This run uses the ASAP7 PDK with modified .lib files. The gates' delay, capacitance and power values were changed, so the results differ from those of the original ASAP7. The other PDK files (.lef, .gds, wire RC) are unchanged.

<file path="src/rtl/alu_pkg.sv">
// Shared opcode encodings, legality check and scheduler state type for the
// ALU scheduler slice.
package alu_pkg;

  localparam logic [3:0] OP_NOP = 4'b0000;
  localparam logic [3:0] OP_ADD = 4'b0001;
  localparam logic [3:0] OP_SUB = 4'b0010;
  localparam logic [3:0] OP_AND = 4'b0101;
  localparam logic [3:0] OP_OR  = 4'b0110;
  localparam logic [3:0] OP_NOT = 4'b0111;
  localparam logic [3:0] OP_XOR = 4'b1000;
  localparam logic [3:0] OP_SHL = 4'b1001;
  localparam logic [3:0] OP_MOV = 4'b1011;

  typedef enum logic [1:0] {
    IDLE  = 2'd0,
    EXEC  = 2'd1,
    SHIFT = 2'd2,
    RESP  = 2'd3
  } sched_state_t;

  function automatic logic op_legal(input logic [3:0] op);
    case (op)
      OP_NOP, OP_ADD, OP_SUB, OP_AND, OP_OR,
      OP_NOT, OP_XOR, OP_SHL, OP_MOV: op_legal = 1'b1;
      default:                        op_legal = 1'b0;
    endcase
  endfunction

endpackage

</file>
<file path="src/rtl/rr_arb2.sv">
// Two-way round-robin arbiter: the pointer names the favoured requester and
// moves to the loser whenever a grant is accepted.
module rr_arb2 (
  input  logic       clk,
  input  logic       rst_n,
  input  logic [1:0] valid,
  input  logic       accept,
  output logic [1:0] grant,
  output logic       gidx
);

  logic ptr;

  always_comb begin
    gidx  = (valid == 2'b11) ? ptr : (valid[1] & ~valid[0]);
    grant = 2'b00;
    if (|valid) grant[gidx] = 1'b1;
  end

  always_ff @(posedge clk or negedge rst_n) begin
    if (!rst_n)      ptr <= 1'b0;
    else if (accept) ptr <= ~gidx;
  end

endmodule

</file>
<file path="src/rtl/alu_sched.sv">
// Scheduler/sequencer for a shared combinational ALU; multi-bit SHL is built
// from repeated single-bit passes. ALU_SCHED_PERF_EN adds saturating counters.
module alu_sched
  import alu_pkg::*;
#(
  parameter int W   = 32,
  parameter int SHW = 5
`ifdef ALU_SCHED_PERF_EN
  ,
  parameter int CNTW = 16
`endif
) (
  input  logic                clk,
  input  logic                rst_n,
  input  logic [1:0]          req_valid,
  output logic [1:0]          req_ready,
  input  logic [1:0][3:0]     req_op,
  input  logic [1:0][W-1:0]   req_a,
  input  logic [1:0][W-1:0]   req_b,
  input  logic [1:0][SHW-1:0] req_shamt,
  output logic [3:0]          alu_op,
  output logic [W-1:0]        alu_a,
  output logic [W-1:0]        alu_b,
  input  logic [W-1:0]        alu_result,
  input  logic                alu_carry,
  input  logic                alu_overflow,
  input  logic                alu_equal,
  output logic                rsp_valid,
  input  logic                rsp_ready,
  output logic                rsp_id,
  output logic [W-1:0]        rsp_result,
  output logic                rsp_carry,
  output logic                rsp_overflow,
  output logic                rsp_equal,
  output logic                rsp_err
`ifdef ALU_SCHED_PERF_EN
  ,
  output logic [CNTW-1:0]     perf_grant0,
  output logic [CNTW-1:0]     perf_grant1,
  output logic [CNTW-1:0]     perf_busy
`endif
);

  sched_state_t   state;
  logic [SHW-1:0] cnt;
  logic           ovf_acc;
  logic [1:0]     grant;
  logic           gidx;
  logic           accept;
  logic           is_shl;
  logic           last_pass;

  rr_arb2 u_arb (
    .clk    (clk),
    .rst_n  (rst_n),
    .valid  (req_valid),
    .accept (accept),
    .grant  (grant),
    .gidx   (gidx)
  );

  assign req_ready = (state == IDLE) ? grant : 2'b00;
  assign accept    = |(req_valid & req_ready);
  assign is_shl    = (alu_op == OP_SHL);
  assign last_pass = (cnt == SHW'(1));

  always_ff @(posedge clk or negedge rst_n) begin
    if (!rst_n) begin
      state        <= IDLE;
      cnt          <= '0;
      ovf_acc      <= 1'b0;
      alu_op       <= OP_NOP;
      alu_a        <= '0;
      alu_b        <= '0;
      rsp_valid    <= 1'b0;
      rsp_id       <= 1'b0;
      rsp_result   <= '0;
      rsp_carry    <= 1'b0;
      rsp_overflow <= 1'b0;
      rsp_equal    <= 1'b0;
      rsp_err      <= 1'b0;
    end else begin
      case (state)
        IDLE: begin
          if (accept) begin
            rsp_id  <= gidx;
            cnt     <= req_shamt[gidx];
            ovf_acc <= 1'b0;
            alu_a   <= req_a[gidx];
            alu_b   <= req_b[gidx];
            if (op_legal(req_op[gidx])) begin
              alu_op  <= req_op[gidx];
              rsp_err <= 1'b0;
              state   <= EXEC;
            end else begin
              // Illegal ops never reach the ALU; answer next cycle with err.
              rsp_result   <= '0;
              rsp_carry    <= 1'b0;
              rsp_overflow <= 1'b0;
              rsp_equal    <= 1'b0;
              rsp_err      <= 1'b1;
              rsp_valid    <= 1'b1;
              state        <= RESP;
            end
          end
        end

        EXEC: begin
          // equal always comes from the first pass, where alu_b is the request's b.
          rsp_equal <= alu_equal;
          if (is_shl && cnt == '0) begin
            rsp_result   <= alu_a;
            rsp_carry    <= 1'b0;
            rsp_overflow <= 1'b0;
            alu_op       <= OP_NOP;
            rsp_valid    <= 1'b1;
            state        <= RESP;
          end else if (!is_shl || last_pass) begin
            rsp_result   <= alu_result;
            rsp_carry    <= alu_carry;
            rsp_overflow <= alu_overflow;
            cnt          <= is_shl ? cnt - SHW'(1) : cnt;
            alu_op       <= OP_NOP;
            rsp_valid    <= 1'b1;
            state        <= RESP;
          end else begin
            alu_a   <= alu_result;
            cnt     <= cnt - SHW'(1);
            ovf_acc <= alu_overflow;
            state   <= SHIFT;
          end
        end

        SHIFT: begin
          cnt <= cnt - SHW'(1);
          if (last_pass) begin
            rsp_result   <= alu_result;
            rsp_carry    <= alu_carry;
            rsp_overflow <= ovf_acc | alu_overflow;
            alu_op       <= OP_NOP;
            rsp_valid    <= 1'b1;
            state        <= RESP;
          end else begin
            alu_a   <= alu_result;
            ovf_acc <= ovf_acc | alu_overflow;
          end
        end

        RESP: begin
          if (rsp_ready) begin
            rsp_valid <= 1'b0;
            state     <= IDLE;
          end
        end

        default: state <= IDLE;
      endcase
    end
  end

`ifdef ALU_SCHED_PERF_EN
  always_ff @(posedge clk or negedge rst_n) begin
    if (!rst_n) begin
      perf_grant0 <= '0;
      perf_grant1 <= '0;
      perf_busy   <= '0;
    end else begin
      if (accept && !gidx && !(&perf_grant0)) perf_grant0 <= perf_grant0 + CNTW'(1);
      if (accept &&  gidx && !(&perf_grant1)) perf_grant1 <= perf_grant1 + CNTW'(1);
      if ((state == EXEC || state == SHIFT) && !(&perf_busy))
        perf_busy <= perf_busy + CNTW'(1);
    end
  end
`endif

endmodule

</file>
<file path="config.mk">
export PLATFORM = asap7
export DESIGN_NAME = alu_sched
export DESIGN_NICKNAME = d
export VERILOG_FILES = /design/src/rtl/alu_pkg.sv /design/src/rtl/rr_arb2.sv /design/src/rtl/alu_sched.sv
export SDC_FILE = /design/constraint.sdc
export NUM_CORES = 1
export LEC_CHECK = 0
export BUFFER_PORTS_ARGS = -buffer_cell BUFx2_ASAP7_75t_R
export CORE_UTILIZATION = 47
export CORNER = TC
export CTS_BUF_LIST = BUFx16f_ASAP7_75t_R
export CTS_CLUSTER_SIZE = 12
export DETAILED_ROUTE_END_ITERATION = 7
export PLACE_DENSITY = 0.85
export SYNTH_ARGS = -nofsm -noshare
export SYNTH_HDL_FRONTEND = slang
export SYNTH_SLANG_ARGS = --single-unit
export TC_NLDM_LIB_FILES = /design/modified/asap7sc7p5t_AO_RVT_TT_nldm_211120.lib /design/modified/asap7sc7p5t_INVBUF_RVT_TT_nldm_220122.lib /design/modified/asap7sc7p5t_OA_RVT_TT_nldm_211120.lib /design/modified/asap7sc7p5t_SIMPLE_RVT_TT_nldm_211120.lib /design/modified/asap7sc7p5t_SEQ_RVT_TT_nldm_220123.lib
</file>
<file path="constraint.sdc">
# times in ps, capacitances in fF
create_clock -name clk -period 335 [get_ports clk]
set_input_delay 67 -clock clk [delete_from_list [all_inputs] [get_ports clk]]
set_output_delay 67 -clock clk [all_outputs]
set_load 3 [all_outputs]
</file>
<file path="asap7_excerpts/config.mk">
# From asap7/config.mk (excerpt)
# The design's config.mk overrides what is set with ?=.
export DONT_USE_CELLS          = *x1p*_ASAP7* *xp*_ASAP7*
export DONT_USE_CELLS          += SDF* ICG*
export IO_PLACER_H             ?= M4
export IO_PLACER_V             ?= M5
export MIN_ROUTING_LAYER       ?= M2
export MIN_CLK_ROUTING_LAYER   ?= M4
export MAX_ROUTING_LAYER       ?= M7
</file>
<file path="asap7_excerpts/tech.lef">
# From asap7/lef/asap7_tech_1x_201209.lef (excerpt)
LAYER M1
  TYPE ROUTING ;
  DIRECTION VERTICAL ;
  PITCH 0.036 ;
  WIDTH 0.018 ;
END M1
LAYER M2
  TYPE ROUTING ;
  DIRECTION HORIZONTAL ;
  WIDTH 0.018 ;
  PITCH 0.045 0.036 ;
END M2
LAYER M3
  TYPE ROUTING ;
  DIRECTION VERTICAL ;
  PITCH 0.036 ;
  WIDTH 0.018 ;
END M3
LAYER M4
  TYPE ROUTING ;
  DIRECTION HORIZONTAL ;
  PITCH 0.048 ;
  WIDTH 0.024 ;
END M4
LAYER M5
  TYPE ROUTING ;
  DIRECTION VERTICAL ;
  PITCH 0.048 ;
  WIDTH 0.024 ;
END M5
LAYER M6
  TYPE ROUTING ;
  DIRECTION HORIZONTAL ;
  PITCH 0.064 ;
  WIDTH 0.032 ;
END M6
LAYER M7
  TYPE ROUTING ;
  DIRECTION VERTICAL ;
  PITCH 0.064 ;
  WIDTH 0.032 ;
  TYPE ROUTING ;
  DIRECTION VERTICAL ;
END M7
# From asap7/lef/asap7sc7p5t_28_R_1x_220121a.lef (excerpt)
SITE asap7sc7p5t
  CLASS CORE ;
  SIZE 0.054 BY 0.270 ;
END asap7sc7p5t
</file>
<file path="asap7_excerpts/setRC.tcl">
# From asap7/setRC.tcl (excerpt)
# Resistance in kohm and capacitance in fF, per um of wire. Final timing uses extracted values instead.
set_layer_rc -layer M2 -resistance 4.62311E-02 -capacitance 1.84542E-01
set_layer_rc -layer M3 -resistance 3.63251E-02 -capacitance 1.53955E-01
set_layer_rc -layer M4 -resistance 2.03083E-02 -capacitance 1.89434E-01
set_layer_rc -layer M5 -resistance 1.93005E-02 -capacitance 1.71593E-01
set_layer_rc -layer M6 -resistance 1.18619E-02 -capacitance 1.76146E-01
set_layer_rc -layer M7 -resistance 1.25311E-02 -capacitance 1.47030E-01
set_wire_rc -signal -resistance 3.23151E-02 -capacitance 1.73323E-01
set_wire_rc -clock -resistance 5.13971E-02 -capacitance 1.44549E-01
</file>
<file path="asap7_excerpts/modified/cells.lib">
/* modified .lib (not the original values) */
/* Excerpt of the modified library that the flow read. It holds, for a selection of cell families,
   the type with the most total area after synthesis of the first run. It also covers part of the
   worst setup path after layout of the first run. Some of that path's arcs have their delay table,
   with only the index points near the path's slews and loads. Of an arc's conditions, only those
   that set its delay on the path are kept. Further tables are examples, with their first few index
   points only. All files have the units and conditions of the first. Other cells, attributes and
   tables are omitted. */
/* /design/modified/asap7sc7p5t_AO_RVT_TT_nldm_211120.lib (modified) */
library (asap7sc7p5t_AO_RVT_TT_nldm_211120) {
  delay_model : table_lookup;
  capacitive_load_unit (1,ff);
  leakage_power_unit : "1pW";
  time_unit : "1ps";
  voltage_unit : "1V";
  input_threshold_pct_fall : 50;
  input_threshold_pct_rise : 50;
  nom_voltage : 0.7;
  output_threshold_pct_fall : 50;
  output_threshold_pct_rise : 50;
  slew_lower_threshold_pct_fall : 10;
  slew_lower_threshold_pct_rise : 10;
  slew_upper_threshold_pct_fall : 90;
  slew_upper_threshold_pct_rise : 90;
  lu_table_template (delay_template_7x7_x1) {
    variable_1 : input_net_transition;
    variable_2 : total_output_net_capacitance;
  }
  power_lut_template (power_template_7x7_x1) {
    variable_1 : input_transition_time;
    variable_2 : total_output_net_capacitance;
  }
  cell (AO21x1_ASAP7_75t_R) {
    area : 0.08748;
    leakage_power () {
      value : 65.5198;
    }
    pin (Y) {
      direction : output;
      function : "(A1 * A2) + (B)";
      max_capacitance : 46.08;
      internal_power () {
        related_pin : "B";
        when : "(!A1 * !A2)";
        rise_power (power_template_7x7_x1) {
          index_1 ("5, 10, 20");
          index_2 ("0.72, 1.44");
          values ( \
            "0.124319, 0.129305", \
            "0.119202, 0.123907", \
            "0.114188, 0.118153" \
          );
        }
      }
    }
    pin (A1) {
      direction : input;
      capacitance : 0.500422;
      rise_capacitance : 0.500422;
      fall_capacitance : 0.492731;
    }
    pin (A2) {
      direction : input;
      capacitance : 0.513018;
      rise_capacitance : 0.513018;
      fall_capacitance : 0.512649;
    }
    pin (B) {
      direction : input;
      capacitance : 0.513663;
      rise_capacitance : 0.508059;
      fall_capacitance : 0.513663;
    }
  }
  cell (AO21x2_ASAP7_75t_R) {
    area : 0.10206;
    pin (Y) {
      direction : output;
      function : "(A1 * A2) + (B)";
      max_capacitance : 92.16;
      timing () {
        related_pin : "A2";
        timing_sense : positive_unate;
        timing_type : combinational;
        cell_fall (delay_template_7x7_x1) {
          index_1 ("10, 20");
          index_2 ("5.76, 11.52");
          values ( \
            "39.3056, 50.6915", \
            "42.7565, 54.3589" \
          );
        }
      }
    }
    pin (A1) {
      direction : input;
      capacitance : 0.500705;
      rise_capacitance : 0.500705;
      fall_capacitance : 0.493889;
    }
    pin (A2) {
      direction : input;
      capacitance : 0.51462;
      rise_capacitance : 0.51462;
      fall_capacitance : 0.514258;
    }
    pin (B) {
      direction : input;
      capacitance : 0.515201;
      rise_capacitance : 0.508685;
      fall_capacitance : 0.515201;
    }
  }
  cell (AO221x1_ASAP7_75t_R) {
    area : 0.1458;
    pin (Y) {
      direction : output;
      function : "(A1 * A2) + (B1 * B2) + (C)";
      max_capacitance : 46.08;
      timing () {
        related_pin : "B2";
        timing_sense : positive_unate;
        timing_type : combinational;
        when : "(A1 * !A2 * B1 * !C)";
        cell_fall (delay_template_7x7_x1) {
          index_1 ("10, 20");
          index_2 ("0.72, 1.44, 2.88");
          values ( \
            "33.0365, 37.1715, 44.0165", \
            "36.3164, 40.4579, 47.302" \
          );
        }
      }
    }
    pin (A1) {
      direction : input;
      capacitance : 0.424719;
      rise_capacitance : 0.418429;
      fall_capacitance : 0.424719;
    }
    pin (A2) {
      direction : input;
      capacitance : 0.393845;
      rise_capacitance : 0.391853;
      fall_capacitance : 0.393845;
    }
    pin (B1) {
      direction : input;
      capacitance : 0.466052;
      rise_capacitance : 0.465881;
      fall_capacitance : 0.466052;
    }
    pin (B2) {
      direction : input;
      capacitance : 0.436459;
      rise_capacitance : 0.436459;
      fall_capacitance : 0.431465;
    }
    pin (C) {
      direction : input;
      capacitance : 0.433492;
      rise_capacitance : 0.427727;
      fall_capacitance : 0.433492;
    }
  }
}
/* /design/modified/asap7sc7p5t_INVBUF_RVT_TT_nldm_220122.lib (modified) */
library (asap7sc7p5t_INVBUF_RVT_TT_nldm_211120) {
  lu_table_template (delay_template_7x7_x1) {
    variable_1 : input_net_transition;
    variable_2 : total_output_net_capacitance;
  }
  cell (BUFx2_ASAP7_75t_R) {
    area : 0.0729;
    leakage_power () {
      value : 64.1202;
    }
    pin (Y) {
      direction : output;
      function : "A";
      max_capacitance : 92.16;
    }
    pin (A) {
      direction : input;
      capacitance : 0.475508;
      rise_capacitance : 0.475508;
      fall_capacitance : 0.475465;
    }
  }
  cell (BUFx6f_ASAP7_75t_R) {
    area : 0.1458;
    pin (Y) {
      direction : output;
      function : "A";
      max_capacitance : 184.32;
      timing () {
        related_pin : "A";
        timing_sense : positive_unate;
        timing_type : combinational;
        cell_fall (delay_template_7x7_x1) {
          index_1 ("20, 40, 80");
          index_2 ("2.88, 5.76");
          values ( \
            "27.6385, 30.5226", \
            "35.4558, 38.483", \
            "46.252, 49.5473" \
          );
        }
      }
    }
    pin (A) {
      direction : input;
      capacitance : 1.07055;
      rise_capacitance : 1.0695;
      fall_capacitance : 1.07055;
    }
  }
  cell (INVx1_ASAP7_75t_R) {
    area : 0.04374;
    leakage_power () {
      value : 27.6258;
    }
    pin (Y) {
      direction : output;
      function : "!A";
      max_capacitance : 46.08;
      timing () {
        related_pin : "A";
        timing_sense : negative_unate;
        timing_type : combinational;
        cell_rise (delay_template_7x7_x1) {
          index_1 ("5, 10, 20");
          index_2 ("0.72, 1.44");
          values ( \
            "8.01229, 11.4158", \
            "10.0913, 13.4744", \
            "13.4481, 17.7116" \
          );
        }
      }
    }
    pin (A) {
      direction : input;
      capacitance : 0.570334;
      rise_capacitance : 0.570334;
      fall_capacitance : 0.570075;
    }
  }
}
/* /design/modified/asap7sc7p5t_OA_RVT_TT_nldm_211120.lib (modified) */
library (asap7sc7p5t_OA_RVT_TT_nldm_211120) {
  lu_table_template (delay_template_7x7_x1) {
    variable_1 : input_net_transition;
    variable_2 : total_output_net_capacitance;
  }
  cell (OA211x2_ASAP7_75t_R) {
    area : 0.11664;
    leakage_power () {
      value : 80.8075;
    }
    pin (Y) {
      direction : output;
      function : "(A1 * B * C) + (A2 * B * C)";
      max_capacitance : 92.16;
      timing () {
        related_pin : "C";
        timing_sense : positive_unate;
        timing_type : combinational;
        when : "(A1 * A2 * B)";
        cell_fall (delay_template_7x7_x1) {
          index_1 ("10, 20");
          index_2 ("1.44, 2.88");
          values ( \
            "37.8749, 41.8719", \
            "41.2619, 45.2545" \
          );
        }
      }
    }
    pin (A1) {
      direction : input;
      capacitance : 0.507616;
      rise_capacitance : 0.502448;
      fall_capacitance : 0.507616;
    }
    pin (A2) {
      direction : input;
      capacitance : 0.537584;
      rise_capacitance : 0.537317;
      fall_capacitance : 0.537584;
    }
    pin (B) {
      direction : input;
      capacitance : 0.409564;
      rise_capacitance : 0.409564;
      fall_capacitance : 0.403051;
    }
    pin (C) {
      direction : input;
      capacitance : 0.420632;
      rise_capacitance : 0.420632;
      fall_capacitance : 0.41169;
    }
  }
}
/* /design/modified/asap7sc7p5t_SIMPLE_RVT_TT_nldm_211120.lib (modified) */
library (asap7sc7p5t_SIMPLE_RVT_TT_nldm_211120) {
  lu_table_template (delay_template_7x7_x1) {
    variable_1 : input_net_transition;
    variable_2 : total_output_net_capacitance;
  }
  power_lut_template (power_template_7x7_x1) {
    variable_1 : input_transition_time;
    variable_2 : total_output_net_capacitance;
  }
  cell (AND3x1_ASAP7_75t_R) {
    area : 0.08748;
    leakage_power () {
      value : 68.5168;
    }
    pin (Y) {
      direction : output;
      function : "(A * B * C)";
      max_capacitance : 46.08;
      timing () {
        related_pin : "A";
        timing_sense : positive_unate;
        timing_type : combinational;
        cell_rise (delay_template_7x7_x1) {
          index_1 ("5, 10, 20");
          index_2 ("0.72, 1.44, 2.88");
          values ( \
            "19.7129, 23.117, 28.9388", \
            "20.8791, 24.3258, 30.0807", \
            "23.4586, 26.8062, 32.6178" \
          );
        }
      }
      internal_power () {
        related_pin : "C";
        rise_power (power_template_7x7_x1) {
          index_1 ("5, 10");
          index_2 ("0.72, 1.44, 2.88");
          values ( \
            "0.161532, 0.168578, 0.176151", \
            "0.15622, 0.162943, 0.170562" \
          );
        }
      }
    }
    pin (A) {
      direction : input;
      capacitance : 0.442316;
      rise_capacitance : 0.441827;
      fall_capacitance : 0.442316;
    }
    pin (B) {
      direction : input;
      capacitance : 0.414761;
      rise_capacitance : 0.414761;
      fall_capacitance : 0.405826;
    }
    pin (C) {
      direction : input;
      capacitance : 0.414217;
      rise_capacitance : 0.414217;
      fall_capacitance : 0.404458;
    }
  }
  cell (NAND2x1_ASAP7_75t_R) {
    area : 0.08748;
    leakage_power () {
      value : 59.3031;
    }
    pin (Y) {
      direction : output;
      function : "(!A) + (!B)";
      max_capacitance : 46.08;
      timing () {
        related_pin : "A";
        timing_sense : negative_unate;
        timing_type : combinational;
        cell_rise (delay_template_7x7_x1) {
          index_1 ("5, 10, 20");
          index_2 ("0.72, 1.44");
          values ( \
            "9.85825, 12.6742", \
            "11.4879, 14.3963", \
            "14.9632, 17.8168" \
          );
        }
      }
    }
    pin (A) {
      direction : input;
      capacitance : 1.0694;
      rise_capacitance : 1.0694;
      fall_capacitance : 1.03029;
    }
    pin (B) {
      direction : input;
      capacitance : 1.06956;
      rise_capacitance : 1.06795;
      fall_capacitance : 1.06956;
    }
  }
  cell (NOR2x1_ASAP7_75t_R) {
    area : 0.08748;
    leakage_power () {
      value : 41.0314;
    }
    pin (Y) {
      direction : output;
      function : "(!A * !B)";
      max_capacitance : 46.08;
      timing () {
        related_pin : "A";
        timing_sense : negative_unate;
        timing_type : combinational;
        cell_rise (delay_template_7x7_x1) {
          index_1 ("5, 10");
          index_2 ("0.72, 1.44");
          values ( \
            "9.11622, 11.872", \
            "10.5931, 13.3707" \
          );
        }
      }
    }
    pin (A) {
      direction : input;
      capacitance : 1.05143;
      rise_capacitance : 1.01193;
      fall_capacitance : 1.05143;
    }
    pin (B) {
      direction : input;
      capacitance : 1.06804;
      rise_capacitance : 1.06804;
      fall_capacitance : 1.06545;
    }
  }
  cell (OR3x1_ASAP7_75t_R) {
    area : 0.08748;
    leakage_power () {
      value : 86.9321;
    }
    pin (Y) {
      direction : output;
      function : "(A) + (B) + (C)";
      max_capacitance : 46.08;
      timing () {
        related_pin : "A";
        timing_sense : positive_unate;
        timing_type : combinational;
        cell_rise (delay_template_7x7_x1) {
          index_1 ("5, 10");
          index_2 ("0.72, 1.44, 2.88");
          values ( \
            "15.1674, 18.6561, 25.286", \
            "17.0777, 20.5598, 27.2002" \
          );
        }
      }
    }
    pin (A) {
      direction : input;
      capacitance : 0.609254;
      rise_capacitance : 0.609254;
      fall_capacitance : 0.607094;
    }
    pin (B) {
      direction : input;
      capacitance : 0.569654;
      rise_capacitance : 0.557995;
      fall_capacitance : 0.569654;
    }
    pin (C) {
      direction : input;
      capacitance : 0.569948;
      rise_capacitance : 0.557202;
      fall_capacitance : 0.569948;
    }
  }
  cell (TIEHIx1_ASAP7_75t_R) {
    area : 0.04374;
    leakage_power () {
      value : 0.63132;
    }
    pin (H) {
      direction : output;
      function : "1";
    }
  }
  cell (XNOR2x2_ASAP7_75t_R) {
    area : 0.16038;
    leakage_power () {
      value : 189.23;
    }
    pin (Y) {
      direction : output;
      function : "(A * B) + (!A * !B)";
      max_capacitance : 92.16;
      timing () {
        related_pin : "A";
        timing_sense : positive_unate;
        timing_type : combinational;
        when : "B";
        cell_rise (delay_template_7x7_x1) {
          index_1 ("5, 10, 20");
          index_2 ("1.44, 2.88");
          values ( \
            "27.9301, 32.6437", \
            "29.4028, 34.1157", \
            "32.2701, 36.9675" \
          );
        }
      }
    }
    pin (A) {
      direction : input;
      capacitance : 1.02129;
      rise_capacitance : 1.01681;
      fall_capacitance : 1.02129;
    }
    pin (B) {
      direction : input;
      capacitance : 0.987365;
      rise_capacitance : 0.987365;
      fall_capacitance : 0.877559;
    }
  }
}
/* /design/modified/asap7sc7p5t_SEQ_RVT_TT_nldm_220123.lib (modified) */
library (asap7sc7p5t_SEQ_RVT_TT_nldm_220123) {
  lu_table_template (delay_template_7x7) {
    variable_1 : input_net_transition;
    variable_2 : total_output_net_capacitance;
  }
  power_lut_template (passive_power_template_7x1) {
    variable_1 : input_transition_time;
  }
  cell (DFFASRHQNx1_ASAP7_75t_R) {
    area : 0.37908;
    leakage_power () {
      value : 138.506;
    }
    pin (QN) {
      direction : output;
      function : "IQN";
      max_capacitance : 46.08;
      timing () {
        related_pin : "CLK";
        timing_sense : non_unate;
        timing_type : rising_edge;
        cell_fall (delay_template_7x7) {
          index_1 ("10, 20");
          index_2 ("1.44, 2.88");
          values ( \
            "68.8366, 79.2872", \
            "72.6994, 83.1521" \
          );
        }
      }
    }
    pin (CLK) {
      direction : input;
      capacitance : 0.379577;
      rise_capacitance : 0.379577;
      fall_capacitance : 0.378099;
      internal_power () {
        when : "(!D * !RESETN * !SETN * !QN)";
        rise_power (passive_power_template_7x1) {
          index_1 ("5, 10, 20");
          values ( \
            "0.499316, 0.493882, 0.484756" \
          );
        }
      }
    }
    pin (D) {
      direction : input;
      capacitance : 0.460577;
      rise_capacitance : 0.460577;
      fall_capacitance : 0.458179;
    }
    pin (RESETN) {
      direction : input;
      capacitance : 0.606628;
      rise_capacitance : 0.606628;
      fall_capacitance : 0.604606;
    }
    pin (SETN) {
      direction : input;
      capacitance : 0.885149;
      rise_capacitance : 0.883337;
      fall_capacitance : 0.885149;
    }
    ff (IQN,IQNN) {
      clear : "!SETN";
      clocked_on : "CLK";
      next_state : "!D";
      preset : "!RESETN";
    }
  }
}
</file>
# results with the modified .lib
== Yosys cells after proc, flatten, opt, wreduce, memory -nomap -nowiden ==
Memories as Yosys holds them, arrays and structs flattened.
Cells that the tools add are included.

* Bits in latches: 0
* Bits in read-only memories: 16
* Word-level logic and storage cells: 125
* Input bits: 186
* Memories: 1
* Flip-flop bits (word level): 115
* Output and inout bits: 108
* RAM bits: 0

{| class="wikitable"
|+ Memory list
! name !! words !! bits a word !! rd ports !! clocked after Yosys merged registers in !! write ports !! line !! RTL
|-
| (name not given) || 16 || 1 || 1 || 0 || 0 || alu_pkg.sv:23 || <nowiki>case (op)</nowiki>
|}

* Multipliers: 0
* Add/sub/neg operators: 1
* Equal/unequal tests: 16
* Order comparisons: 2
* Mux-type cells: 68
* Shifts and indexed selects: 0
* Bitwise logic cells: 5
* Reduce and logical (&&, ||, !) cells: 18
* Divide/modulo/power cells: 0

{| class="wikitable"
|+ Operator list
! cell !! number
|-
| 2-to-1 mux 32 bit || 13
|-
| one-hot mux 32 bit (3 select lines) || 2
|-
| 2-to-1 mux 5 bit || 6
|-
| 2-to-1 mux 4 bit || 7
|-
| 2-to-1 mux 1 bit || 25
|-
| AND reduction 5 bit || 4
|-
| one-hot mux 5 bit (3 select lines) || 1
|-
| != test 2 bit (second input constant) || 7
|-
| 2-to-1 mux 2 bit || 6
|-
| one-hot mux 4 bit (3 select lines) || 1
|-
| one-hot mux 1 bit (3 select lines) || 3
|-
| one-hot mux 2 bit (4 select lines) || 1
|-
| == test 2 bit (second input constant) || 3
|-
| != test 3 bit (second input constant) || 2
|-
| AND reduction 3 bit || 2
|-
| == test 5 x 1 -> 1 bit (second input constant) || 1
|-
| logical NOT 5 bit || 1
|-
| subtractor 5 x 1 -> 5 bit (second input constant) || 1
|-
| == test 4 bit (second input constant) || 1
|-
| one-hot mux 1 bit (4 select lines) || 1
|-
| AND reduction 4 bit || 1
|-
| OR reduction 2 bit || 2
|-
| nonzero test 3 bit || 1
|-
| bitwise AND 2 bit || 1
|-
| other kinds (15) || 17
|}

== Depth between registers and ports, before layout ==
Gate-level depths: netlist of the first run.

* Depth after elaboration: 16
* Depth in mapped cells: 9
* Depth with buffers taken out: 6

== Hierarchy ==
From an unflattened synthesis of the first run, not the netlist that was laid out.

* Cells, all modules: 880
* Area, all modules: 114.322 um^2

{| class="wikitable"
|+ By module, submodules not included
! module !! area an instance (um^2) !! cells each !! instances
|-
| alu_sched || 113.228 || 870 || 1
|-
| rr_arb2 || 1.094 || 10 || 1
|}

== Worst setup path before layout of the first run ==
OpenSTA, ideal clock, no wires.

* Kind: register to register
* Start point: register u_arb.ptr
* End point: register rsp_result[22]
* Slack: 13.0 ps
* Stages on the path, launching flop included: 8
* Data arrival time: 292.8 ps
* Data required time: 305.8 ps
* Path through: DFFASRHQNx1 > NAND2x1 > OA211x2 > AO221x1 > AO31x2 > NAND2x2 > BUFx6f > AOI21x1

* Cells in the longest elaborated chain, start to end: 11
* Elaborated cells between the ends (all ways): 18
* Classes of those cells: 2 x order compare; 2 x eq/ne; 9 x mux; 1 x bitwise; 3 x reduce/logical; 1 x memory

{| class="wikitable"
|+ RTL lines
! element !! line !! RTL
|-
| from (decl) || rr_arb2.sv:12 || <nowiki>logic ptr;</nowiki>
|-
| from (signal assigned) || rr_arb2.sv:22 || <nowiki>else if (accept) ptr <= ~gidx;</nowiki>
|-
| 2-to-1 mux 1 bit * || rr_arb2.sv:15 || <nowiki>gidx = (valid == 2'b11) ? ptr : (valid[1] & ~valid[0]);</nowiki>
|-
| < comparator 1 x 2 -> 1 bit (not written as such) or >= comparator 1 bit (tied branches) || rr_arb2.sv:17 || <nowiki>if (|valid) grant[gidx] = 1'b1;</nowiki>
|-
| logical AND 1 bit (not written as such) || rr_arb2.sv:17 ||
|-
| 2-to-1 mux 1 bit (not written as such) || rr_arb2.sv:17 ||
|-
| demux 1 bit (select 1 bit) || rr_arb2.sv:17 ||
|-
| 2-to-1 mux 2 bit || rr_arb2.sv:17 ||
|-
| 2-to-1 mux 2 bit || alu_sched.sv:62 || <nowiki>assign req_ready = (state == IDLE) ? grant : 2'b00;</nowiki>
|-
| bitwise AND 2 bit || alu_sched.sv:63 || <nowiki>assign accept = |(req_valid & req_ready);</nowiki>
|-
| OR reduction 2 bit || alu_sched.sv:63 ||
|-
| != test 2 bit (no source line) || -- ||
|-
| AND reduction 5 bit (no source line) * || -- ||
|-
| to (signal assigned) || alu_sched.sv:112 || <nowiki>rsp_result <= alu_a;</nowiki>
|-
| to (signal assigned) || alu_sched.sv:119 || <nowiki>rsp_result <= alu_result;</nowiki>
|-
| to (signal assigned) || alu_sched.sv:137 || <nowiki>rsp_result <= alu_result;</nowiki>
|-
| to (decl) || alu_sched.sv:31 || <nowiki>output logic [W-1:0] rsp_result,</nowiki>
|}

Mark *: on every way between the ends. The rest lies on a longest branch, timed or not. The select of a mux whose other input is x is not followed.
A chain may end at the register's enable or synchronous reset.

== Worst setup path in the final report of the first run ==
* Start point: register state[1]
* End point: register ovf_acc

* Cells in the longest elaborated chain, start to end: 6
* Elaborated cells between the ends (all ways): 13
* Classes of those cells: 6 x eq/ne; 2 x mux; 1 x bitwise; 4 x reduce/logical

{| class="wikitable"
|+ RTL lines
! element !! line !! RTL
|-
| from (decl) || alu_sched.sv:44 || <nowiki>sched_state_t state;</nowiki>
|-
| from (signal assigned) || alu_sched.sv:69 || <nowiki>state <= IDLE;</nowiki>
|-
| from (signal assigned) || alu_sched.sv:94 || <nowiki>state <= EXEC;</nowiki>
|-
| from (signal assigned) || alu_sched.sv:103 || <nowiki>state <= RESP;</nowiki>
|-
| logical NOT 2 bit || alu_sched.sv:62, alu_sched.sv:83 ||
|-
| 2-to-1 mux 2 bit || alu_sched.sv:62 ||
|-
| bitwise AND 2 bit || alu_sched.sv:63 ||
|-
| OR reduction 2 bit || alu_sched.sv:63 ||
|-
| != test 2 bit (no source line) || -- ||
|-
| AND reduction 5 bit (no source line) || -- ||
|-
| to (signal assigned) || alu_sched.sv:129 || <nowiki>ovf_acc <= alu_overflow;</nowiki>
|-
| to (signal assigned) || alu_sched.sv:145 || <nowiki>ovf_acc <= ovf_acc | alu_overflow;</nowiki>
|-
| to (decl) || alu_sched.sv:46 || <nowiki>logic ovf_acc;</nowiki>
|}

Parallel ways exist; a longest one is shown, timed or not.

== Cells and area after synthesis of the first run, for the excerpt's cell types ==
{| class="wikitable"
|+ Cells by type
! cell type !! number !! area of all instances (um^2)
|-
| DFFASRHQNx1 || 115 || 43.594
|-
| AO21x1 || 146 || 12.772
|-
| AND3x1 || 110 || 9.623
|-
| INVx1 || 87 || 3.805
|-
| BUFx2 || 46 || 3.353
|-
| BUFx6f || 10 || 1.458
|-
| NAND2x1 || 14 || 1.225
|-
| OA211x2 || 10 || 1.166
|-
| OR3x1 || 6 || 0.525
|-
| XNOR2x2 || 3 || 0.481
|-
| AO221x1 || 2 || 0.292
|-
| NOR2x1 || 3 || 0.262
|-
| AO21x2 || 1 || 0.102
|-
| TIEHIx1 || 1 || 0.044
|-
| types not in the excerpt (20) || 228 || 25.209
|-
| all cells || 782 || 103.912
|}

== Cell delays on the worst setup path of the routed design of the first run ==
Loads are pin plus wire capacitance. Wire resistance can move a delay away from a plain table lookup.

* Kind: register to register
* Clock arrival at the launching flip-flop: 72.7 ps

{| class="wikitable"
|+ Arc by arc
! cell type !! timing arc !! edge in and out !! input wire delay (ps) !! slew at the input (ps) !! load (fF) !! cell delay (ps)
|-
| DFFASRHQNx1 || CLK->QN || rise->fall || 0.0 || 13.4 || 2.77 || 79.6
|-
| BUFx3 || A->Y || fall->fall || 0.3 || 43.5 || 2.86 || 40.5
|-
| BUFx3 || A->Y || fall->fall || 0.4 || 16.2 || 3.95 || 31.2
|-
| AO21x1 || B->Y || fall->fall || 0.6 || 18.5 || 1.50 || 31.5
|-
| AO21x2 || A2->Y || fall->fall || 0.1 || 17.4 || 8.10 || 46.1
|-
| BUFx6f || A->Y || fall->fall || 0.4 || 40.1 || 5.75 || 37.9
|-
| AO221x1 || B2->Y || fall->fall || 0.7 || 16.9 || 0.50 || 34.0
|-
| OA211x2 || C->Y || fall->fall || 0.0 || 12.1 || 0.51 || 36.0
|}

* Data arrival time: 412.1 ps
* Data required time: 402.6 ps
* Slack: -9.4 ps

# results with the modified .lib
==> qor.yml, run 1 <==
grt:
  grt_first_pass_wirelength_um: 4460
  grt_use_total_pct: 12.2
  grt_pass1_vias: 8862
  grt_max_degree: 45
  overflow: 0
cells_and_area:
  drive_gt1_share_pct: 41.3
  insertedDiodeCount: 0
  syn2layout_area_growth_pct: 37.6
  nets: 1395
floorplanning:
  num_rows: 54
  floorplan.initialDensity_pct: 48.2
  ioPinCount: 294
  die_h_um: 16.9
  core_area_um2: 216
  die_w_um: 16.9
  die-area_um2: 285
sta:
  drv_slew: 0
  setup_violations: 52
  hold_violations: 0
  rsz0062_at_grt: "true"
  finalCriticalPeriod_ps: 344
  finalCritPeriodShare_pct: 103
  fin_ws_ps: -9.44
  tightest_slew_ps: 168
  slew_headroom_pct: 47.4
  fmax_mhz: 2900
  whs_ps: 7.13
  fin_worst_skew_ps: 6.95
power:
  ir_worst_vdd_uv: 8550
  total_power_mw: 3.94
  p_leak_nw: 57.6
  power_density_nw_per_um2: 27500
status:
  status: "finished with violations"
  violations: "negative setup slack"
cts:
  cts_buffers: 17
  clockBufferDepth: 2
  clkLatencyLatePin_ps: 75
  cts_hold_buf: 0
  clk_pin_slew_worst_paths_ps: 14
  htree_levels: 4
  tritoncts: "built"
  cts_root_buf: "BUFx16f"
  cts.sinks: 115
logic_synthesis:
  yosys-top-cells-area: "DFFASRHQNx1 (42%), AO21x1 (12%), AND3x1 (9.3%)"
  seq_area_frac_synth_pct: 42.0
  async_reset_ff_share_pct: 100
  synth_comb_area_leader: "compound AO/OA/AOI/OAI gates"
  yosysTopAreaCellShare_pct: 42.0
  synth_cells: 782
  yosys.cell_count.top_type: "AO21x1"
  synth_area_per_cell_um2: 0.133
  synth_seq_cells: 115
  netlist_area_um2: 104
  synthAdderAreaFrac_pct: 0
  synthTopCellsByCount: "AO21x1 (146), DFFASRHQNx1 (115), AND3x1 (110), INVx1 (87), BUFx2 (46)"
  synth_warnings: 1
  yosys.area.top_type: "DFFASRHQNx1"
  synth_cell_type_count: 34
  synth-compound-area-share_pct: 29.3
  ys.flop_type: "DFFASRHQNx1"
  synthXorXnorAreaFrac_pct: 0.463
  synth-simple-area-share_pct: 16.6
detailed_routing:
  dr_total_vias: 9600
  route.m3.wl_um: 1340
  via_per_inst: 7.22
  wl_per_cell_um: 2.21
  routed_wl_um: 2940
  detail-route-antenna-nets: 0
  drcViolationCount: 0
  m2_length_um: 939
  drt_iter0_markers: 226
  route.m4.wl_um: 519
  drtPass1Iterations: 4
setup_path:
  worst_path_most_repeated_cell: "BUFx3"
  critPathMaxFanout: 9
  crit_chain: "BUFx3 -> BUFx3 -> AO21x1 -> AO21x2 -> BUFx6f -> AO221x1 -> OA211x2"
  critPathKind: "flip-flop to flip-flop"
  critPathMaxStageDelay_ps: 80
  endpoint_kind: "flip-flop"
  cp_slowest_cell: "DFFASRHQNx1"
  arrival_ps: 412
  worstSetupStartpointType: "flip-flop"
  required_ps: 403
min_path:
  hp-class: "input pin to async pin"
place:
  dp_hpwl_um: 2210
  io_buffer_count: 293
  gp_congestion: 0.617
flow_run:
  timing.max_cap.violations: 0
## area by class of cell
class / instances / area (um^2)
well taps: 108 / 3.15
flip-flops and latches: 115 / 43.6
clock buffers: 20 / 6.42
repair buffers: 361 / 29.5
tie cells: 115 / 5.03
inverters: 119 / 5.69
multi-input cells: 480 / 48.7
fillers: 1077 / 72.7
clock inverters: 12 / 0.991
## routing by layer
layer  track usage [%]  up-vias
M6                   0        0
M5                3.73        6
M2                27.4     5023
M4                5.57      151
M3                23.4      967
M1                   -     3453
M7                   0        -
## metrics by stage
| step | setup slack (ps) | util, % | instances | TNS (ps) | cell area (um^2) |
|---|---|---|---|---|---|
| 6_report | -9.44 | 66.3 | 1330 | -174 | 143 |
| 5_1_grt | -13.9 | 66.3 | 1330 | -430 | 143 |
| 4_1_cts | -6.82 | 65.6 | 1324 | -89.0 | 141 |
| 3_5_place_dp | -11.3 | 61.9 | 1288 | -224 | 134 |
| 3_3_place_gp | -6.07 | 61.9 | 1288 | -72.7 | 134 |
| 2_1_floorplan | 13.0 | - | 896 | 0 | 109 |
## cells in the final DEF, fill, tap and decap left out, drive strengths merged
master,netlist,layout
OR3,6,6
AND5,2,2
AND4,4,4
NAND3,1,1
TIEHI,1,115
AND2,42,42
INV,119,131
NAND2,16,17
NOR2,3,3
BUF,68,381
OA21,11,11
OR4,2,2
OR2,2,2
AO31,1,1
OA22,1,1
OA211,10,10
OAI21,6,6
AOI21,39,39
OA31,1,1
AND3,110,110
AO221,2,2
AO32,35,35
DFFASRHQN,115,115
AOI22,34,34
OAI22,1,1
AO21,147,147
XNOR2,3,3
## sequential cells by signal, summed over array words and instances, names as in the netlist, 2 cells and up
name	flops
alu_a	32
alu_b	32
alu_op	4
cnt	5
rsp_result	32
state	2
## critical path: cells and delay by family (launching register included)
kind	cells	cell delay, ps
buffers and inverters	3	110
AO/OA/AOI/OAI	4	148
flip-flops	1	80
## kinds of logic after synthesis
group,count (synthesis)
flops,115
compound gates,288
other cells,1
buf+inv,187
simple gates,188
xor+xnor,3
## power breakdown
group	internal (mW)	leakage (nW)	total (mW)	switching [mW]
sequential	1.32	9.59	1.43	0.116
clock	0.437	5.42	0.631	0.194
combinational	0.992	42.6	1.88	0.883
total	2.74	57.6	3.94	1.19
## worst paths after layout
path | slack [ps] | cells past startpoint | from | endpoint
min in group clk | 18 | 3 | alu_equal | rsp_equal$_DFFE_PN0P_
max in group asynchronous | 195 | 2 | rst_n | rsp_result[20]$_DFFE_PN0P_
setup / recovery | -9 | 7 | state[1]$_DFFE_PN0P_ | ovf_acc$_DFFE_PN0P_
hold reg to reg | 64 | 1 | rsp_equal$_DFFE_PN0P_ | rsp_equal$_DFFE_PN0P_
setup reg to reg | -9 | 7 | state[1]$_DFFE_PN0P_ | ovf_acc$_DFFE_PN0P_
hold / removal | 7 | 1 | rst_n | alu_a[10]$_DFFE_PN0P_
## what timing repair did
item / 4_1_cts / 5_1_grt
endpoints found under the setup margin: 9 / 72
gates resized for setup: 4 / 18
endpoints found under the hold margin: 0 / 0
gates cloned: 0 / 3
pin swaps: 32 / 3
setup buffers: 5 / 3
(Power assumes the default switching activity.)
==> run 2, diff against run 1 <==
Settings changed: CORE_UTILIZATION 47 to 35, CTS_BUF_LIST BUFx16f_ASAP7_75t_R to BUFx4_ASAP7_75t_R, PLACE_DENSITY 0.85 to 0.69, TNS_END_PERCENT set to 30.
# results with the modified .lib
==> run 2 against run 1 <==
Effect of this change: the run still ends with negative setup slack unresolved; wire length up 6.5%; die area up 30%; register-to-register slack worse by 6 ps; utilization down 18 points; clock skew down 0.83 ps; critical endpoint is now req_ready[0]; largest cell class unchanged.
==> qor.yml, run 2 (synthesized netlist as in run 1, its figures left out) <==
status:
  status: "finished with violations"
  violations: "negative setup slack"
cts:
  cts_root_buf: "BUFx4"
  htree_levels: 4  # unchanged
  clk_pin_slew_worst_paths_ps: 28  # +14 ps
  clkLatencyLatePin_ps: 97  # +22 ps
  cts_buffers: 17  # unchanged
  cts.sinks: 115  # unchanged
  clockBufferDepth: 2  # unchanged
  tritoncts: "built"
cells_and_area:
  drive_gt1_share_pct: 42.7  # +1.3 points
  final_common_cell: "BUFx2"
  final_cells: 1373  # +3.2%
  layout_common_cells: "BUFx2 (301), AO21x1 (145), DFFASRHQNx1 (115), TIEHIx1 (115), AND3x1 (109)"
  nets: 1421  # +1.9%
  nFillCells: 1568  # +46%
  top_regs: "alu_a: 32 flops, alu_b: 32 flops, rsp_result: 32 flops"
  syn2layout_area_growth_pct: 36.8
  insertedDiodeCount: 0  # unchanged
floorplanning:
  core_area_um2: 292  # +35%
  die-area_um2: 370  # +30%
  num_rows: 63  # +17%
  floorplan.initialDensity_pct: 35.6  # -13 points
  die_w_um: 19.2  # +14%
  ioPinCount: 294  # unchanged
  die_h_um: 19.2  # +14%
sta:
  tightest_slew_ps: 138  # -30.7 ps
  setup_tns_ps: -321  # -146 ps
  slew_headroom_pct: 57.0  # +9.6 points
  fin_ws_ps: -17.4  # -8.00 ps
  fmax_mhz: 2840  # -2.3%
  finalCriticalPeriod_ps: 352  # +8.00 ps
  fin_worst_skew_ps: 6.11  # -0.835 ps
  rsz0062_at_grt: "true"
  finalCritPeriodShare_pct: 105  # +2.4 points
  hold_violations: 0  # unchanged
  setup_violations: 38  # -27%
  drv_slew: 0  # unchanged
  whs_ps: 9.78  # +2.65 ps
detailed_routing:
  drcViolationCount: 0  # unchanged
  detail-route-antenna-nets: 0  # unchanged
  drtPass1Iterations: 4  # unchanged
  via_per_inst: 7.00  # -3.0%
  drt_iter0_markers: 200  # -12%
  dr_total_vias: 9609  # +0.094%
  wl_per_cell_um: 2.28  # +3.1%
  routed_wl_um: 3130  # +6.5%
min_path:
  hp-class: "input pin to flip-flop"
  hold_end: "alu_b[27]$_DFFE_PN0P_"
  min_path_cells: 3
  hp-start: "req_b[27]"
grt:
  grt_pass1_vias: 8742  # -1.4%
  grt_use_total_pct: 9.80  # -2.4 points
  grt_max_degree: 45  # unchanged
  grt_first_pass_wirelength_um: 4550  # +2.2%
  overflow: 0  # unchanged
setup_path:
  required_ps: 268  # -135 ps
  endpoint_kind: "output pin"
  crit_buf_inv: 2  # -1
  critPathMaxStageDelay_ps: 77  # -3 ps
  worst_setup_path_startpoint: "state[1]$_DFFE_PN0P_"
  cp_slowest_cell: "DFFASRHQNx1"
  critical_path_cell_count: 4  # -3
  reg2regPathDepth: 8  # +1
  timing.rr.end: "rsp_result[3]$_DFFE_PN0P_"
  arrival_ps: 285  # -127 ps
  r2r-start: "u_arb.ptr$_DFFE_PN0P_"
  reg2reg_slack_ps: -15  # -6 ps
  worstSetupStartpointType: "flip-flop"
  critPathKind: "flip-flop to output pin"
  critPathMaxFanout: 3  # -6
  crit_chain: "BUFx3 -> AND3x1 -> OA21x2 -> BUFx6f"
  cp_top_family: "flip-flops"
power:
  ir_worst_vdd_uv: 6660  # -22%
  p_seq_share_pct: 38.8  # +2.4 points
  switching_share_pct: 32.2  # +1.8 points
  pwr-share-clk_pct: 7.6  # -8.4 points
  p_switching_mw: 1.17  # -1.6%
  p_leak_nw: 56.4  # -2.1%
  intPower_mw: 2.48  # -9.7%
  power_density_nw_per_um2: 25700  # -6.7%
  p_comb_share_pct: 53.6  # +6.0 points
place:
  place_ws_ps: 0.888  # +12.1 ps
  dp_hpwl_um: 2310  # +4.3%
  io_buffer_count: 293  # unchanged
  post-place-cells: 1308  # +1.6%
  gp_congestion: 0.591  # -4.2%
flow_run:
  timing.max_cap.violations: 0  # unchanged
## run 2: cell types whose count changed in the layout (fill, tap and decap cells not counted), moves of 3 or more
cell / change
INVx4: +4
BUFx2: +10
BUFx4f: +3
BUFx16f: -20
BUFx4: +18
BUFx6f: +10
## run 2: metal layers
| metal | part of all wire (%) | GRT usage (%) | routed length (um) |
|---|---|---|---|
| M6 | 0 | 0 | 0 |
| M2 | 35 | 22.0 | 1090 |
| M5 | 4.2 | 3.10 | 133 |
| M7 | 0 | 0 | 0 |
| M4 | 16 | 4.83 | 488 |
| M3 | 45 | 18.4 | 1410 |
## run 2: area by class of cell
class / count / area (um^2) / area share [%]
clock buffer: 17 / 1.74 / 1.22
clock inverter: 14 / 1.21 / 0.851
inverter: 119 / 5.69 / 4.00
multi-input combinational: 479 / 48.6 / 34.2
sequential: 115 / 43.6 / 30.7
tap: 126 / 3.67 / 2.58
tie: 115 / 5.03 / 3.54
timing repair buffer: 388 / 32.6 / 22.9
## run 2: how the worst max path moves through the flow
stage / end / slack [ps]
5_1_grt: req_ready[0] / -36
4_1_cts: req_ready[0] / -24
2_1_floorplan: rsp_result[22]$_DFFE_PN0P_ / 13
3_3_place_gp: rsp_result[30]$_DFFE_PN0P_ / 4
6_report: req_ready[0] / -17
3_5_place_dp: rsp_result[9]$_DFFE_PN0P_ / 0.9
## run 2: repair_timing
action | CTS | global route
setup endpoints to repair | 18 | 74
hold endpoints to repair | 42 | 7
hold buffers | 3 | 7
pin swaps | 1 | 15
setup buffers | 6 | 9
gates resized for setup | 10 | 40
cloned | 0 | 10
## run 2: metrics by stage
stage / power (mW) / utilization [%] / instance area, um^2
floorplan: 2.87 / - / 109
global placement: 3.27 / 46.0 / 134
detailed placement: 3.29 / 46.0 / 134
CTS: 3.56 / 47.4 / 138
global route: 3.76 / 48.7 / 142
finish: 3.65 / 48.7 / 142
## run 2: power by group through the flow
stage | Combinational, mW | Sequential (mW) | Clock, mW
CTS | 1.86 | 1.42 | 0.282
global route | 2.04 | 1.43 | 0.297
global placement | 1.83 | 1.44 | 0
finish | 1.96 | 1.42 | 0.278
floorplan | 1.44 | 1.43 | 0
detailed placement | 1.84 | 1.45 | 0
## run 2: worst register-to-register path: stages (launching register included)
cell         delay [ps]
DFFASRHQNx1          78
BUFx3                38
AND2x4               19
OR4x1                47
OA21x2               22
AO31x2               39
NAND2x2              40
BUFx6f               42
AOI21x1              16
